<file path="config.mk">
export PLATFORM = asap7
export DESIGN_NAME = pipe_decode_ctrl_flat
export DESIGN_NICKNAME = d
export VERILOG_FILES = /design/src/rtl/pipe_decode_ctrl_if.sv /design/src/rtl/pipe_decode_ctrl.sv /design/src/flat_wrapper.sv
export SDC_FILE = /design/constraint.sdc
export NUM_CORES = 1
export LEC_CHECK = 0
export BUFFER_PORTS_ARGS = -buffer_cell BUFx2_ASAP7_75t_R
export CORE_MARGIN = 1.5
export CORE_UTILIZATION = 45
export CORNER = TC
export CTS_CLUSTER_DIAMETER = 40
export DETAILED_ROUTE_END_ITERATION = 8
export PLACE_DENSITY_LB_ADDON = 0.25
export SLEW_MARGIN = 40
export SYNTH_ARGS = -nofsm -noshare
export SYNTH_HDL_FRONTEND = slang
export SYNTH_SLANG_ARGS = --single-unit
</file>
<file path="constraint.sdc">
# times in ps, capacitances in fF
create_clock -name clk -period 260 [get_ports clk]
set_input_delay 0 -clock clk [delete_from_list [all_inputs] [get_ports clk]]
set_output_delay 0 -clock clk [all_outputs]
set_load 1 [all_outputs]
</file>
<file path="src/rtl/pipe_decode_ctrl_if.sv">
// Handshake bundles around the decode control stage: IF/ID side and EX side.
interface pipe_decode_ctrl_id_if;
  logic       in_valid;
  logic       in_ready;
  logic [5:0] opcode;
  logic [5:0] func;

  modport master (output in_valid, opcode, func, input in_ready);
  modport slave  (input in_valid, opcode, func, output in_ready);
endinterface

interface pipe_decode_ctrl_ex_if #(parameter int ALUOP_W = 4);
  logic               out_valid;
  logic               ex_stall;
  logic [ALUOP_W-1:0] aluop;
  logic               alusrc;
  logic               regdst;
  logic               regwrite;
  logic               writemem;
  logic               readmem;
  logic               memtoreg;
  logic               shift;
  logic               branch;
  logic               md_start;
  logic               md_busy;
  logic               illegal;

  modport master (
    output out_valid, aluop, alusrc, regdst, regwrite,
    output writemem, readmem, memtoreg, shift, branch,
    output md_start, md_busy, illegal,
    input  ex_stall
  );
  modport slave (
    input  out_valid, aluop, alusrc, regdst, regwrite,
    input  writemem, readmem, memtoreg, shift, branch,
    input  md_start, md_busy, illegal,
    output ex_stall
  );
endinterface

</file>
<file path="src/rtl/pipe_decode_ctrl.sv">
// Registered decode controller (control half of ID/EX) with HI/LO interlock.
// Define CTRL_MULDIV_EN to enable MULT/DIV/MFHI/MFLO and the busy counter.
module pipe_decode_ctrl #(
  parameter int ALUOP_W   = 4,
  parameter int MD_CYCLES = 32,
  parameter int CNT_W     = 8
) (
  input  logic clk,
  input  logic rst_n,
  input  logic flush,
  pipe_decode_ctrl_id_if.slave  id,
  pipe_decode_ctrl_ex_if.master ex
);

  if (MD_CYCLES < 1 || MD_CYCLES > 255 ||
      MD_CYCLES >= (1 << CNT_W)) begin : g_cfg_err
    $error("pipe_decode_ctrl: MD_CYCLES does not fit CNT_W");
  end

  localparam logic [ALUOP_W-1:0] A_NOP  = ALUOP_W'(0);
  localparam logic [ALUOP_W-1:0] A_ADD  = ALUOP_W'(1);
  localparam logic [ALUOP_W-1:0] A_ADDU = ALUOP_W'(2);
  localparam logic [ALUOP_W-1:0] A_SUB  = ALUOP_W'(3);
  localparam logic [ALUOP_W-1:0] A_SUBU = ALUOP_W'(4);
  localparam logic [ALUOP_W-1:0] A_AND  = ALUOP_W'(5);
  localparam logic [ALUOP_W-1:0] A_OR   = ALUOP_W'(6);
  localparam logic [ALUOP_W-1:0] A_NOR  = ALUOP_W'(7);
  localparam logic [ALUOP_W-1:0] A_SLT  = ALUOP_W'(8);
  localparam logic [ALUOP_W-1:0] A_SLL  = ALUOP_W'(9);
  localparam logic [ALUOP_W-1:0] A_SRL  = ALUOP_W'(10);
  localparam logic [ALUOP_W-1:0] A_SRA  = ALUOP_W'(11);

  typedef struct packed {
    logic [ALUOP_W-1:0] aluop;
    logic alusrc;
    logic regdst;
    logic regwrite;
    logic writemem;
    logic readmem;
    logic memtoreg;
    logic shift;
    logic branch;
    logic illegal;
  } ctrl_t;

  ctrl_t dec;
  ctrl_t held;
  logic  out_valid;
  logic  md_block;
  logic  cap;
  logic  xfer;

`ifdef CTRL_MULDIV_EN
  logic md_cls;
  logic mf_cls;
`endif

  always_comb begin
    dec = '0;
`ifdef CTRL_MULDIV_EN
    md_cls = 1'b0;
    mf_cls = 1'b0;
`endif
    unique case (id.opcode)
      6'h00: begin
        dec.regdst   = 1'b1;
        dec.regwrite = 1'b1;
        unique case (id.func)
          6'h20: dec.aluop = A_ADD;
          6'h21: dec.aluop = A_ADDU;
          6'h22: dec.aluop = A_SUB;
          6'h23: dec.aluop = A_SUBU;
          6'h24: dec.aluop = A_AND;
          6'h25: dec.aluop = A_OR;
          6'h27: dec.aluop = A_NOR;
          6'h2A: dec.aluop = A_SLT;
          6'h00: begin dec.aluop = A_SLL; dec.shift = 1'b1; end
          6'h02: begin dec.aluop = A_SRL; dec.shift = 1'b1; end
          6'h03: begin dec.aluop = A_SRA; dec.shift = 1'b1; end
`ifdef CTRL_MULDIV_EN
          6'h10, 6'h12: mf_cls = 1'b1;
          6'h18, 6'h1A: begin
            dec.regdst   = 1'b0;
            dec.regwrite = 1'b0;
            md_cls       = 1'b1;
          end
`endif
          default: begin
            dec         = '0;
            dec.illegal = 1'b1;
          end
        endcase
      end
      6'h08, 6'h09, 6'h0A, 6'h0C, 6'h0D: begin
        dec.alusrc   = 1'b1;
        dec.regwrite = 1'b1;
        unique case (id.opcode[2:0])
          3'h0:    dec.aluop = A_ADD;
          3'h1:    dec.aluop = A_ADDU;
          3'h2:    dec.aluop = A_SLT;
          3'h4:    dec.aluop = A_AND;
          default: dec.aluop = A_OR;
        endcase
      end
      6'h23: begin
        dec.aluop    = A_ADD;
        dec.alusrc   = 1'b1;
        dec.readmem  = 1'b1;
        dec.memtoreg = 1'b1;
        dec.regwrite = 1'b1;
      end
      6'h2B: begin
        dec.aluop    = A_ADD;
        dec.alusrc   = 1'b1;
        dec.writemem = 1'b1;
      end
      6'h04: begin
        dec.aluop  = A_SUB;
        dec.branch = 1'b1;
      end
      default: dec.illegal = 1'b1;
    endcase
  end

  assign xfer = out_valid && !ex.ex_stall;
  assign id.in_ready = !flush && (!out_valid || !ex.ex_stall) && !md_block;
  assign cap = id.in_valid && id.in_ready;

  always_ff @(posedge clk or negedge rst_n) begin
    if (!rst_n) begin
      out_valid <= 1'b0;
      held      <= '0;
    end else if (flush) begin
      out_valid <= 1'b0;
      held      <= '0;
    end else if (cap) begin
      out_valid <= 1'b1;
      held      <= dec;
    end else if (xfer) begin
      out_valid <= 1'b0;
    end
  end

`ifdef CTRL_MULDIV_EN
  logic             md_held;
  logic [CNT_W-1:0] cnt;

  always_ff @(posedge clk or negedge rst_n) begin
    if (!rst_n)
      md_held <= 1'b0;
    else if (flush)
      md_held <= 1'b0;
    else if (cap)
      md_held <= md_cls;
  end

  // Counter keeps running through flushes once an issue has happened.
  always_ff @(posedge clk or negedge rst_n) begin
    if (!rst_n)
      cnt <= '0;
    else if (ex.md_start)
      cnt <= CNT_W'(MD_CYCLES);
    else if (cnt != '0)
      cnt <= cnt - 1'b1;
  end

  assign ex.md_start = xfer && md_held && !flush;
  assign ex.md_busy  = (cnt != '0);
  assign md_block    = ex.md_busy && (md_cls || mf_cls);
`else
  assign ex.md_start = 1'b0;
  assign ex.md_busy  = 1'b0;
  assign md_block    = 1'b0;
`endif

  assign ex.out_valid = out_valid;
  assign ex.aluop     = held.aluop;
  assign ex.alusrc    = held.alusrc;
  assign ex.regdst    = held.regdst;
  assign ex.regwrite  = held.regwrite;
  assign ex.writemem  = held.writemem;
  assign ex.readmem   = held.readmem;
  assign ex.memtoreg  = held.memtoreg;
  assign ex.shift     = held.shift;
  assign ex.branch    = held.branch;
  assign ex.illegal   = held.illegal;

endmodule

</file>
<file path="src/flat_wrapper.sv">
// flat-port wrapper written by rule: the top's interface ports become plain ports
module pipe_decode_ctrl_flat 
#(
  parameter int ALUOP_W   = 4,
  parameter int MD_CYCLES = 32,
  parameter int CNT_W     = 8
)
  (clk, rst_n, flush, id_in_valid, id_opcode, id_func, id_in_ready, ex_out_valid, ex_aluop, ex_alusrc, ex_regdst, ex_regwrite, ex_writemem, ex_readmem, ex_memtoreg, ex_shift, ex_branch, ex_md_start, ex_md_busy, ex_illegal, ex_ex_stall);
  pipe_decode_ctrl_id_if id_i ();
  pipe_decode_ctrl_ex_if #(.ALUOP_W(ALUOP_W)) ex_i ();
  input  logic clk;
  input  logic rst_n;
  input  logic flush;
  input wire logic [$bits(id_i.in_valid)-1:0] id_in_valid;
  input wire logic [$bits(id_i.opcode)-1:0] id_opcode;
  input wire logic [$bits(id_i.func)-1:0] id_func;
  output wire logic [$bits(id_i.in_ready)-1:0] id_in_ready;
  output wire logic [$bits(ex_i.out_valid)-1:0] ex_out_valid;
  output wire logic [$bits(ex_i.aluop)-1:0] ex_aluop;
  output wire logic [$bits(ex_i.alusrc)-1:0] ex_alusrc;
  output wire logic [$bits(ex_i.regdst)-1:0] ex_regdst;
  output wire logic [$bits(ex_i.regwrite)-1:0] ex_regwrite;
  output wire logic [$bits(ex_i.writemem)-1:0] ex_writemem;
  output wire logic [$bits(ex_i.readmem)-1:0] ex_readmem;
  output wire logic [$bits(ex_i.memtoreg)-1:0] ex_memtoreg;
  output wire logic [$bits(ex_i.shift)-1:0] ex_shift;
  output wire logic [$bits(ex_i.branch)-1:0] ex_branch;
  output wire logic [$bits(ex_i.md_start)-1:0] ex_md_start;
  output wire logic [$bits(ex_i.md_busy)-1:0] ex_md_busy;
  output wire logic [$bits(ex_i.illegal)-1:0] ex_illegal;
  input wire logic [$bits(ex_i.ex_stall)-1:0] ex_ex_stall;
  assign id_i.in_valid = id_in_valid;
  assign id_i.opcode = id_opcode;
  assign id_i.func = id_func;
  assign id_in_ready = id_i.in_ready;
  assign ex_out_valid = ex_i.out_valid;
  assign ex_aluop = ex_i.aluop;
  assign ex_alusrc = ex_i.alusrc;
  assign ex_regdst = ex_i.regdst;
  assign ex_regwrite = ex_i.regwrite;
  assign ex_writemem = ex_i.writemem;
  assign ex_readmem = ex_i.readmem;
  assign ex_memtoreg = ex_i.memtoreg;
  assign ex_shift = ex_i.shift;
  assign ex_branch = ex_i.branch;
  assign ex_md_start = ex_i.md_start;
  assign ex_md_busy = ex_i.md_busy;
  assign ex_illegal = ex_i.illegal;
  assign ex_i.ex_stall = ex_ex_stall;
  pipe_decode_ctrl #(.ALUOP_W(ALUOP_W), .MD_CYCLES(MD_CYCLES), .CNT_W(CNT_W)) u_core (.clk(clk), .rst_n(rst_n), .flush(flush), .id(id_i), .ex(ex_i));
endmodule
</file>
==> summary.md, run 1 <==
| Metric | Value |
|---|---|
| Final Util | 0.627 |
| Leak | 13.9 nW |
| Yosys top cell area share | 0.353 |
| Final min period | 223 ps |
| DRC | 0 |
| Root Buffer | BUFx2 |
| RSZ-0062 raised after global routing | no |
| M2 WL | 102 µm |
| CTS tree | built |
| Wirelength per Cell | 1.38 µm |
| Vias in the first global route | 1089 |
| Final instance area | 18.7 µm² |
| Peak VDD IR | 4.01 mV |
| Setup ws final | 36.6 ps |
| Hold_ws | 0.604 ps |
| FMAX | 4480 MHz |
| IO Count | 34 |
| Hold Crit Class | in2reg |
| YS warnings | 1 |
| Syn Area/Cell | 0.118 µm² |
| Cts bufs inserted | 3 |
| Row cnt | 20 |
| Tot GR Track Use | 0.0482 |
| Most common cell after layout, fill and taps aside | BUFx2 |
| Critical path startpoint category | flip-flop |
| Final setup TNS | 0 ps |
| Crit. End Element | flip-flop |
| First-pass GRT wire length | 486 µm |
| Nets | 190 |
| Pwr dens | 5610 nW/µm² |
| Slew Viols, Final | 0 |
| CP Class | reg2reg |
| Critical-path maximum fanout | 13 |
| Detailed placement HPWL | 240 µm |
| Synth Register Bits | 13 |
| Post-route clock period utilization | 0.859 |
| Worst endpoint required time | 284 ps |
| DRT iter0 DRCs | 14 |
| Vias per inst | 5.65 |
| Initial Util | 0.469 |
| Share of cells above drive strength 1 | 0.401 |
| Most frequent cells in the layout | BUFx2 (47), INVx1 (26), DFFASRHQNx1 (13), TIEHIx1 (13), OR3x1 (12) |
| Placement Setup Slack | 40.2 ps |
| Post-DRT Antenna Nets | 0 |
| Slew @ Worst Pin | 56.3 ps |
| Port Buffer Count | 31 |
| Largest net degree at the start of global routing | 14 |
| Area after DPL | 17.5 µm² |
| Core Area | 29.7 µm² |
| ANT cells | 0 |
| Gr ovfl total | 0 |
| Synth top area cells | DFFASRHQNx1 (35%), INVx1 (8.2%), OR3x1 (7.5%) |
| H-tree levels | 1 |
| Height of the die | 8.57 µm |
| Post-synthesis sequential area ratio | 0.353 |
| Max_slew headroom | 0.824 |
| M3 routed WL | 147 µm |
| Final hold viol count | 0 |
| Design Power | 0.105 mW |
| TritonCTS Sinks | 13 |
| CP arrival | 247 ps |
| Worst-skew pair later-pin latency | 42 ps |
| Run status | complete, no violations |
| Mapped cell area | 14.0 µm² |
| Synth area leader | DFFASRHQNx1 |
| Placed Instances | 196 |
| Drt pass-1 iters | 2 |
| Fin cells | 212 |
| Die X | 8.57 µm |
| GPL Wtd Cong | 0.477 |
| Final wirelength | 293 µm |
| Max-cap viol count | 0 |
| Worst-case clock skew | 3.51 ps |
| Layout fillers | 177 |
| Mapped Cells | 118 |
| Setup bufs post-CTS | 0 |
| Clk slew on worst S/H paths | 25 ps |
| Vias | 1197 |
| Post-synth cell types | 26 |
| Setup-failing EPs final | 0 |
| Area delta synth->final | 33.8% |
| Die area | 73.4 µm² |
| M4 WL post-DR | 21 µm |
| Max clock buf depth | 2 |
==> where the power goes <==
| group | leakage [nW] | internal (mW) | total [mW] | switching [mW] |
|---|---|---|---|---|
| Sequential | 1.88 | 0.0356 | 0.0366 | 0.00101 |
| Clock | 0.273 | 0.0156 | 0.0346 | 0.0189 |
| Combinational | 11.7 | 0.0151 | 0.0334 | 0.0183 |
==> Yosys cell counts, drive strengths merged <==
cell type and number:
XNOR2 1, AOI21 1, BUF 6, OA211 4, OAI21 5, OR3 12
TIEHI 1, NAND3 1, AND3 3, NAND2 4, TIELO 1, DFFASRHQN 13
OR5 4, OA21 6, OA31 1, AO32 1, AND2 5, AND4 1
OR4 2, INV 26, NOR2 5, OAI22 3, OR2 3, AO21 9
==> layer usage <==
layer | part of all wire | GRT usage | vias up
M3 | 0.50 | 0.100 | 71
M2 | 0.35 | 0.0918 | 612
M6 | 0 | 0 | 0
M7 | 0 | 0 | -
M4 | 0.072 | 0.0157 | 28
M5 | 0.075 | 0.0264 | 0
M1 | - | - | 486
==> layout make-up <==
class                      count  area [µm²]  area share
clock buffer                   4       0.292      0.0156
inverter                      26        1.14      0.0609
multi-input combinational     71        7.35       0.394
sequential                    13        4.93       0.264
tap                           40        1.17      0.0625
tie                           15       0.656      0.0352
timing repair buffer          43        3.13       0.168
==> worst max-delay path, cell delays in order (launching register included) <==
cell and delay [ps]:
DFFASRHQNx1 69, OA211x2 55, OR2x2 44, OAI22x1 16
AO21x1 19
==> repair_timing <==
item | CTS | global route
gates resized for setup | 0 | 0
hold endpoints to repair | 20 | 1
hold buffers | 11 | 1
==> flip-flops by register name (all words and copies together), names as in the netlist <==
signal               count
u_core.ex.writemem       1
u_core.ex.memtoreg       1
u_core.ex.alusrc         1
u_core.ex.branch         1
u_core.ex.illegal        1
u_core.ex.regdst         1
u_core.ex.aluop          4
u_core.ex.shift          1
u_core.ex.out_valid      1
u_core.ex.regwrite       1
==> final timing paths <==
path | startpoint | end | slack (ps) | cells after the start
setup reg to reg | u_core.ex.out_valid | u_core.ex.regwrite | 37 | 4
min in group asynchronous | rst_n | u_core.ex.alusrc | 3 | 4
setup / recovery | u_core.ex.out_valid | u_core.ex.regwrite | 37 | 4
hold reg to reg | u_core.ex.illegal | u_core.ex.illegal | 56 | 1
max in group asynchronous | rst_n | u_core.ex.writemem | 237 | 4
hold / removal | id_opcode[0] | u_core.ex.branch | 0.6 | 3
==> logic make-up after synthesis <==
group                     Yosys count  share of synthesized area
xor gates and xnor gates            1                     0.0115
other                               2                    0.00627
DFF                                13                      0.353
AOI/OAI and AO/OA                  30                      0.239
buffers and inverters              32                      0.114
and+or+nand+nor                    40                      0.276
Power figures use the tool's default switching activity.
==> run 2: changes to the inputs <==
- MAX_ROUTING_LAYER: unset -> M5
- PLACE_DENSITY: unset -> 0.71
- PLACE_DENSITY_LB_ADDON: 0.25 -> unset
==> run 2 against run 1 <==
Effect of this change: flip-flop and latch count stayed put; power is 0.15% higher; sequential share of layout area is 0.21 points higher; utilization is 0.49 points lower; die area stayed put; critical path depth stayed put; maximum frequency is 1.0% higher; largest cell class unchanged; largest power group unchanged.
==> summary.md, run 2 (synthesis results as in run 1) <==
| Metric | Value |
|---|---|
| CP Cell Sequence | OA211x2, OR2x2, OAI22x1, AO21x1 (unchanged) |
| Port Buffer Count | 31 (unchanged) |
| Final Util | 0.623 (was 0.627) |
| First-pass GRT wire length | 515 µm (was 486 µm) |
| Clk slew on worst S/H paths | 24 ps (was 25 ps) |
| Critical-path maximum fanout | 13 (unchanged) |
| M3 routed WL | 142 µm (was 147 µm) |
| Sw Pwr | 0.0387 mW (was 0.0383 mW) |
| TritonCTS Sinks | 13 (unchanged) |
| Hold_ws | 0.976 ps (was 0.604 ps) |
| Placement Setup Slack | 40.2 ps (about the same) |
| Max_slew headroom | 0.816 (was 0.824) |
| RSZ-0062 raised after global routing | no (unchanged) |
| Fin cells | 210 (was 212) |
| Detailed placement HPWL | 241 µm (was 240 µm) |
| CP max stage cell | DFFASRHQNx1 (unchanged) |
| Worst endpoint required time | 285 ps (was 284 ps) |
| Core Area | 29.7 µm² (unchanged) |
| Hold Crit Class | in2reg (unchanged) |
| Clk network pwr share | 0.333 (was 0.330) |
| Vias in the first global route | 1112 (was 1089) |
| Root Buffer | BUFx2 (unchanged) |
| M2 WL | 129 µm (was 102 µm) |
| Row cnt | 20 (unchanged) |
| Post-route clock period utilization | 0.850 (was 0.859) |
| CTS tree | built (unchanged) |
| ANT cells | 0 (unchanged) |
| CP peak stage delay | 67 ps (was 69 ps) |
| Die area | 73.4 µm² (unchanged) |
| Drt pass-1 iters | 2 (unchanged) |
| Vias per inst | 5.46 (was 5.65) |
| Most common cell after layout, fill and taps aside | BUFx2 (unchanged) |
| Sequential power share | 0.349 (was 0.350) |
| Worst-skew pair later-pin latency | 41 ps (was 42 ps) |
| Vias | 1147 (was 1197) |
| Post-CTS sizing | 0 (unchanged) |
| H-tree levels | 1 (unchanged) |
| Max-cap viol count | 0 (unchanged) |
| Initial Util | 0.469 (unchanged) |
| DRC | 0 (unchanged) |
| Tot GR Track Use | 0.0685 (was 0.0482) |
| Nets | 188 (was 190) |
| Leak | 13.7 nW (was 13.9 nW) |
| Worst-case clock skew | 2.37 ps (was 3.51 ps) |
| Slew @ Worst Pin | 59.0 ps (was 56.3 ps) |
| Final wirelength | 304 µm (was 293 µm) |
| Slew Viols, Final | 0 (unchanged) |
| Critical path startpoint category | flip-flop (unchanged) |
| Setup-failing EPs final | 0 (unchanged) |
| Most frequent cells in the layout | BUFx2 (45), INVx1 (26), DFFASRHQNx1 (13), TIEHIx1 (13), OR3x1 (12) (was BUFx2 (47), INVx1 (26), DFFASRHQNx1 (13), TIEHIx1 (13), OR3x1 (12)) |
| Highest Signal Layer | M5 (unchanged) |
| M4 WL post-DR | 18 µm (was 21 µm) |
| Max FFs per register | 4 (unchanged) |
| DRT iter0 DRCs | 16 (was 14) |
| Setup ws final | 38.9 ps (was 36.6 ps) |
| Gr ovfl total | 0 (unchanged) |
| Final min period | 221 ps (was 223 ps) |
| Area delta synth->final | 32.7% (was 33.8%) |
| Run status | complete, no violations (unchanged) |
| Cts bufs inserted | 3 (unchanged) |
| Placed Instances | 196 (unchanged) |
| Height of the die | 8.57 µm (unchanged) |
| IO Count | 34 (unchanged) |
| Share of cells above drive strength 1 | 0.394 (was 0.401) |
| Peak VDD IR | 3.68 mV (was 4.01 mV) |
| Crit. End Element | flip-flop (unchanged) |
| Largest net degree at the start of global routing | 14 (unchanged) |
| Final hold viol count | 0 (unchanged) |
| Int Power | 0.0661 mW (was 0.0663 mW) |
| Die X | 8.57 µm (unchanged) |
| Wirelength per Cell | 1.45 µm (was 1.38 µm) |
| Max clock buf depth | 2 (unchanged) |
| WP buf/inv | 0 (unchanged) |
| Logic pwr share | 0.318 (was 0.319) |
| FMAX | 4520 MHz (was 4480 MHz) |
| GPL Wtd Cong | 0.515 (was 0.477) |
| CP top delay family | compound AO/OA/AOI/OAI gates (unchanged) |
| Pwr dens | 5660 nW/µm² (was 5610 nW/µm²) |
| Final setup TNS | 0 ps (unchanged) |
| CP arrival | 247 ps (about the same) |
| CP Class | reg2reg (unchanged) |
| Post-DRT Antenna Nets | 0 (unchanged) |
| Sw Share | 0.369 (was 0.366) |
[run 2: power by group through the flow]
stage	sequential, mW	clock, mW	combinational [mW]
2_1_floorplan	0.0376	0	0.0203
3_3_place_gp	0.0377	0	0.0307
3_5_place_dp	0.0377	0	0.0311
4_1_cts	0.0366	0.0352	0.0334
5_1_grt	0.0367	0.0368	0.0354
6_report	0.0366	0.0349	0.0333
[run 2: area by class of cell]
type / count / area (µm²)
clock buffers: 4 / 0.292
repair buffers: 41 / 2.99
multi-input cells: 71 / 7.35
fillers: 179 / 11.2
flip-flops and latches: 13 / 4.93
tie cells: 15 / 0.656
well taps: 40 / 1.17
inverters: 26 / 1.14
[run 2: timing repair]
item                      in CTS  in global routing
hold buffers                  10                  0
hold endpoints to repair      20                  0
setup buffers                  0                  0
[run 2: worst register-to-register path, stage by stage (launching register included)]
cell	delay [ps]
DFFASRHQNx1	67
OA211x2	54
OR2x2	48
OAI22x1	17
AO21x1	19
[run 2: final timing paths]
check / startpoint / endpoint / slack (ps) / cells past startpoint
min in group asynchronous: rst_n / u_core.ex.alusrc / 5 / 4
setup / recovery: u_core.ex.out_valid / u_core.ex.regwrite / 39 / 4
hold reg to reg: u_core.ex.memtoreg / u_core.ex.memtoreg / 55 / 1
hold / removal: id_opcode[2] / u_core.ex.aluop[2] / 1 / 3
setup reg to reg: u_core.ex.out_valid / u_core.ex.regwrite / 39 / 4
max in group asynchronous: rst_n / u_core.ex.illegal / 234 / 4
[run 2: routing by layer]
metal | vias to the layer above | GRT usage
M5 | 0 | 0.0247
M3 | 56 | 0.0996
M2 | 596 | 0.122
M7 | - | -
M1 | 482 | -
M4 | 13 | 0.0103
M6 | 0 | -
[run 2: per-stage QoR]
stage / power, mW / cell area [µm²]
after floorplan: 0.0579 / 14.5
after global placement: 0.0684 / 17.5
after detailed placement: 0.0688 / 17.5
after CTS: 0.105 / 18.5
after global routing: 0.109 / 18.5
final: 0.105 / 18.5
==> run 3: changes to the inputs <==
- clock period: 260 -> 220 ps (I/O delays scaled with it)
==> run 3 against run 2 <==
Effect of this change: wire length decreased by 1.3%; die area unchanged; clock power increased by 16%; flip-flop and latch count unchanged; sequential power increased by 18%; clock skew decreased by 0.56 ps; critical endpoint unchanged; largest cell class unchanged.
==> summary.md, run 3 (synthesis results as in run 1) <==
| Metric | Value |
|---|---|
| Run status | complete, no violations (unchanged) |
| Post-route clock period utilization | 0.953 (was 0.850) |
| Crit. End Element | flip-flop (unchanged) |
| Clk slew on worst S/H paths | 23 ps (was 24 ps) |
| DRC | 0 (unchanged) |
| Worst-skew pair later-pin latency | 41 ps (about the same) |
| First-pass GRT wire length | 511 µm (was 515 µm) |
| Share of cells above drive strength 1 | 0.411 (was 0.394) |
| Placed Instances | 202 (was 196) |
| Area after DPL | 18.1 µm² (was 17.5 µm²) |
| Final min period | 210 ps (was 221 ps) |
| Row cnt | 20 (unchanged) |
| Nets | 193 (was 188) |
| DRT iter0 DRCs | 12 (was 16) |
| Critical path startpoint category | flip-flop (unchanged) |
| Most frequent cells in the layout | BUFx2 (44), INVx1 (26), DFFASRHQNx1 (13), TIEHIx1 (13), OR3x1 (12) (was BUFx2 (45), INVx1 (26), DFFASRHQNx1 (13), TIEHIx1 (13), OR3x1 (12)) |
| Vias in the first global route | 1137 (was 1112) |
| Setup-failing EPs final | 0 (unchanged) |
| Sequential Area | 4.93 µm² (unchanged) |
| Max-cap viol count | 0 (unchanged) |
| Vias per inst | 5.47 (was 5.46) |
| FMAX | 4770 MHz (was 4520 MHz) |
| Most common cell after layout, fill and taps aside | BUFx2 (unchanged) |
| Drt pass-1 iters | 2 (unchanged) |
| Logic pwr share | 0.335 (was 0.318) |
| Hold Crit Class | in2reg (unchanged) |
| Worst-case clock skew | 1.81 ps (was 2.37 ps) |
| CP peak stage delay | 67 ps (about the same) |
| Detailed placement HPWL | 248 µm (was 241 µm) |
| Cts bufs inserted | 3 (unchanged) |
| Port Buffer Count | 31 (unchanged) |
| CP max stage cell | DFFASRHQNx1 (unchanged) |
| Vias | 1176 (was 1147) |
| GPL Wtd Cong | 0.532 (was 0.515) |
| CP Cell Sequence | OA211x2, OR2x2, OAI22x1, AO21x1 (unchanged) |
| Area delta synth->final | 36.4% (was 32.7%) |
| Die X | 8.57 µm (unchanged) |
| Final hold viol count | 0 (unchanged) |
| H-tree levels | 1 (unchanged) |
| CP Class | reg2reg (unchanged) |
| Peak VDD IR | 4.49 mV (was 3.68 mV) |
| Hold_ws | 2.10 ps (was 0.976 ps) |
| CTS tree | built (unchanged) |
| Pwr dens | 6620 nW/µm² (was 5660 nW/µm²) |
| Max_slew headroom | 0.822 (was 0.816) |
| Height of the die | 8.57 µm (unchanged) |
| Final instance area | 19.0 µm² (was 18.5 µm²) |
| Slew @ Worst Pin | 56.9 ps (was 59.0 ps) |
| Area occupied by multi-input gates | 7.35 µm² (unchanged) |
| Sw Share | 0.362 (was 0.369) |
| Leak | 14.4 nW (was 13.7 nW) |
| Max clock buf depth | 2 (unchanged) |
| Final Util | 0.640 (was 0.623) |
| Critical-path maximum fanout | 8 (was 13) |
| Post-DRT Antenna Nets | 0 (unchanged) |
| Final wirelength | 300 µm (was 304 µm) |
| Int Power | 0.0804 mW (was 0.0661 mW) |
| Sw Pwr | 0.0456 mW (was 0.0387 mW) |
| RSZ-0062 raised after global routing | no (unchanged) |
| Root Buffer | BUFx2 (unchanged) |
| Final setup TNS | 0 ps (unchanged) |
| TritonCTS Sinks | 13 (unchanged) |
| Tot GR Track Use | 0.0670 (was 0.0685) |
| Sequential power share | 0.343 (was 0.349) |
| Post-CTS sizing | 0 (unchanged) |
| Largest net degree at the start of global routing | 14 (unchanged) |
| Gr ovfl total | 0 (unchanged) |
| CP arrival | 235 ps (was 247 ps) |
| Core Area | 29.7 µm² (unchanged) |
| ANT cells | 0 (unchanged) |
| Max FFs per register | 4 (unchanged) |
| Clk network pwr share | 0.322 (was 0.333) |
| Wirelength per Cell | 1.40 µm (was 1.45 µm) |
| Fin cells | 215 (was 210) |
| Layout fillers | 180 (was 179) |
| IO Count | 34 (unchanged) |
| Slew Viols, Final | 0 (unchanged) |
| Die area | 73.4 µm² (unchanged) |
| Worst endpoint required time | 245 ps (was 285 ps) |
| Initial Util | 0.469 (unchanged) |
## run 3: power groups by stage
stage	clock [mW]	sequential (mW)	combinational [mW]
global placement	0	0.0445	0.0392
detailed placement	0	0.0446	0.0395
floorplan	0	0.0444	0.0240
finish	0.0406	0.0433	0.0422
global route	0.0427	0.0433	0.0446
CTS	0.0409	0.0433	0.0422
## run 3: routing by layer
layer	global-route usage	vias to the layer above	wire, µm
M5	0.0269	0	15
M6	-	0	0
M4	0.0157	14	21
M2	0.114	618	125
M3	0.0959	52	138
M7	-	-	0
M1	-	492	-
## run 3: layout make-up
| type | count | share of cell area |
|---|---|---|
| tie | 15 | 0.0345 |
| timing repair buffer | 46 | 0.184 |
| sequential | 13 | 0.259 |
| clock buffer | 4 | 0.0153 |
| multi-input combinational | 71 | 0.386 |
| inverter | 26 | 0.0598 |
| tap | 40 | 0.0613 |
## run 3: final timing paths
kind / from / to / slack [ps] / cells past startpoint
max: u_core.ex.out_valid / u_core.ex.regwrite / 10 / 4
min: id_opcode[0] / u_core.ex.branch / 2 / 3
max reg2reg: u_core.ex.out_valid / u_core.ex.regwrite / 10 / 4
min reg2reg: u_core.ex.memtoreg / u_core.ex.memtoreg / 55 / 1
max in group asynchronous: rst_n / u_core.ex.aluop[3] / 196 / 4
min in group asynchronous: rst_n / u_core.ex.illegal / 5 / 4
## run 3: worst max-delay path, delay by kind of cell (launching register included)
kind,cells,cell delay [ps]
flops,1,67
compound gates,3,84
simple gates,1,42
## run 3: per-stage QoR
step                setup WS (ps)  total power, mW
global route                 4.88            0.131
finish                       10.3            0.126
CTS                          11.7            0.126
floorplan                    18.5           0.0685
detailed placement           7.39           0.0841
global placement             7.75           0.0837
## run 3: repair_timing
action,4_1_cts,5_1_grt
hold buffers,9,0
endpoints found under the hold margin,20,0
setup buffers,0,0
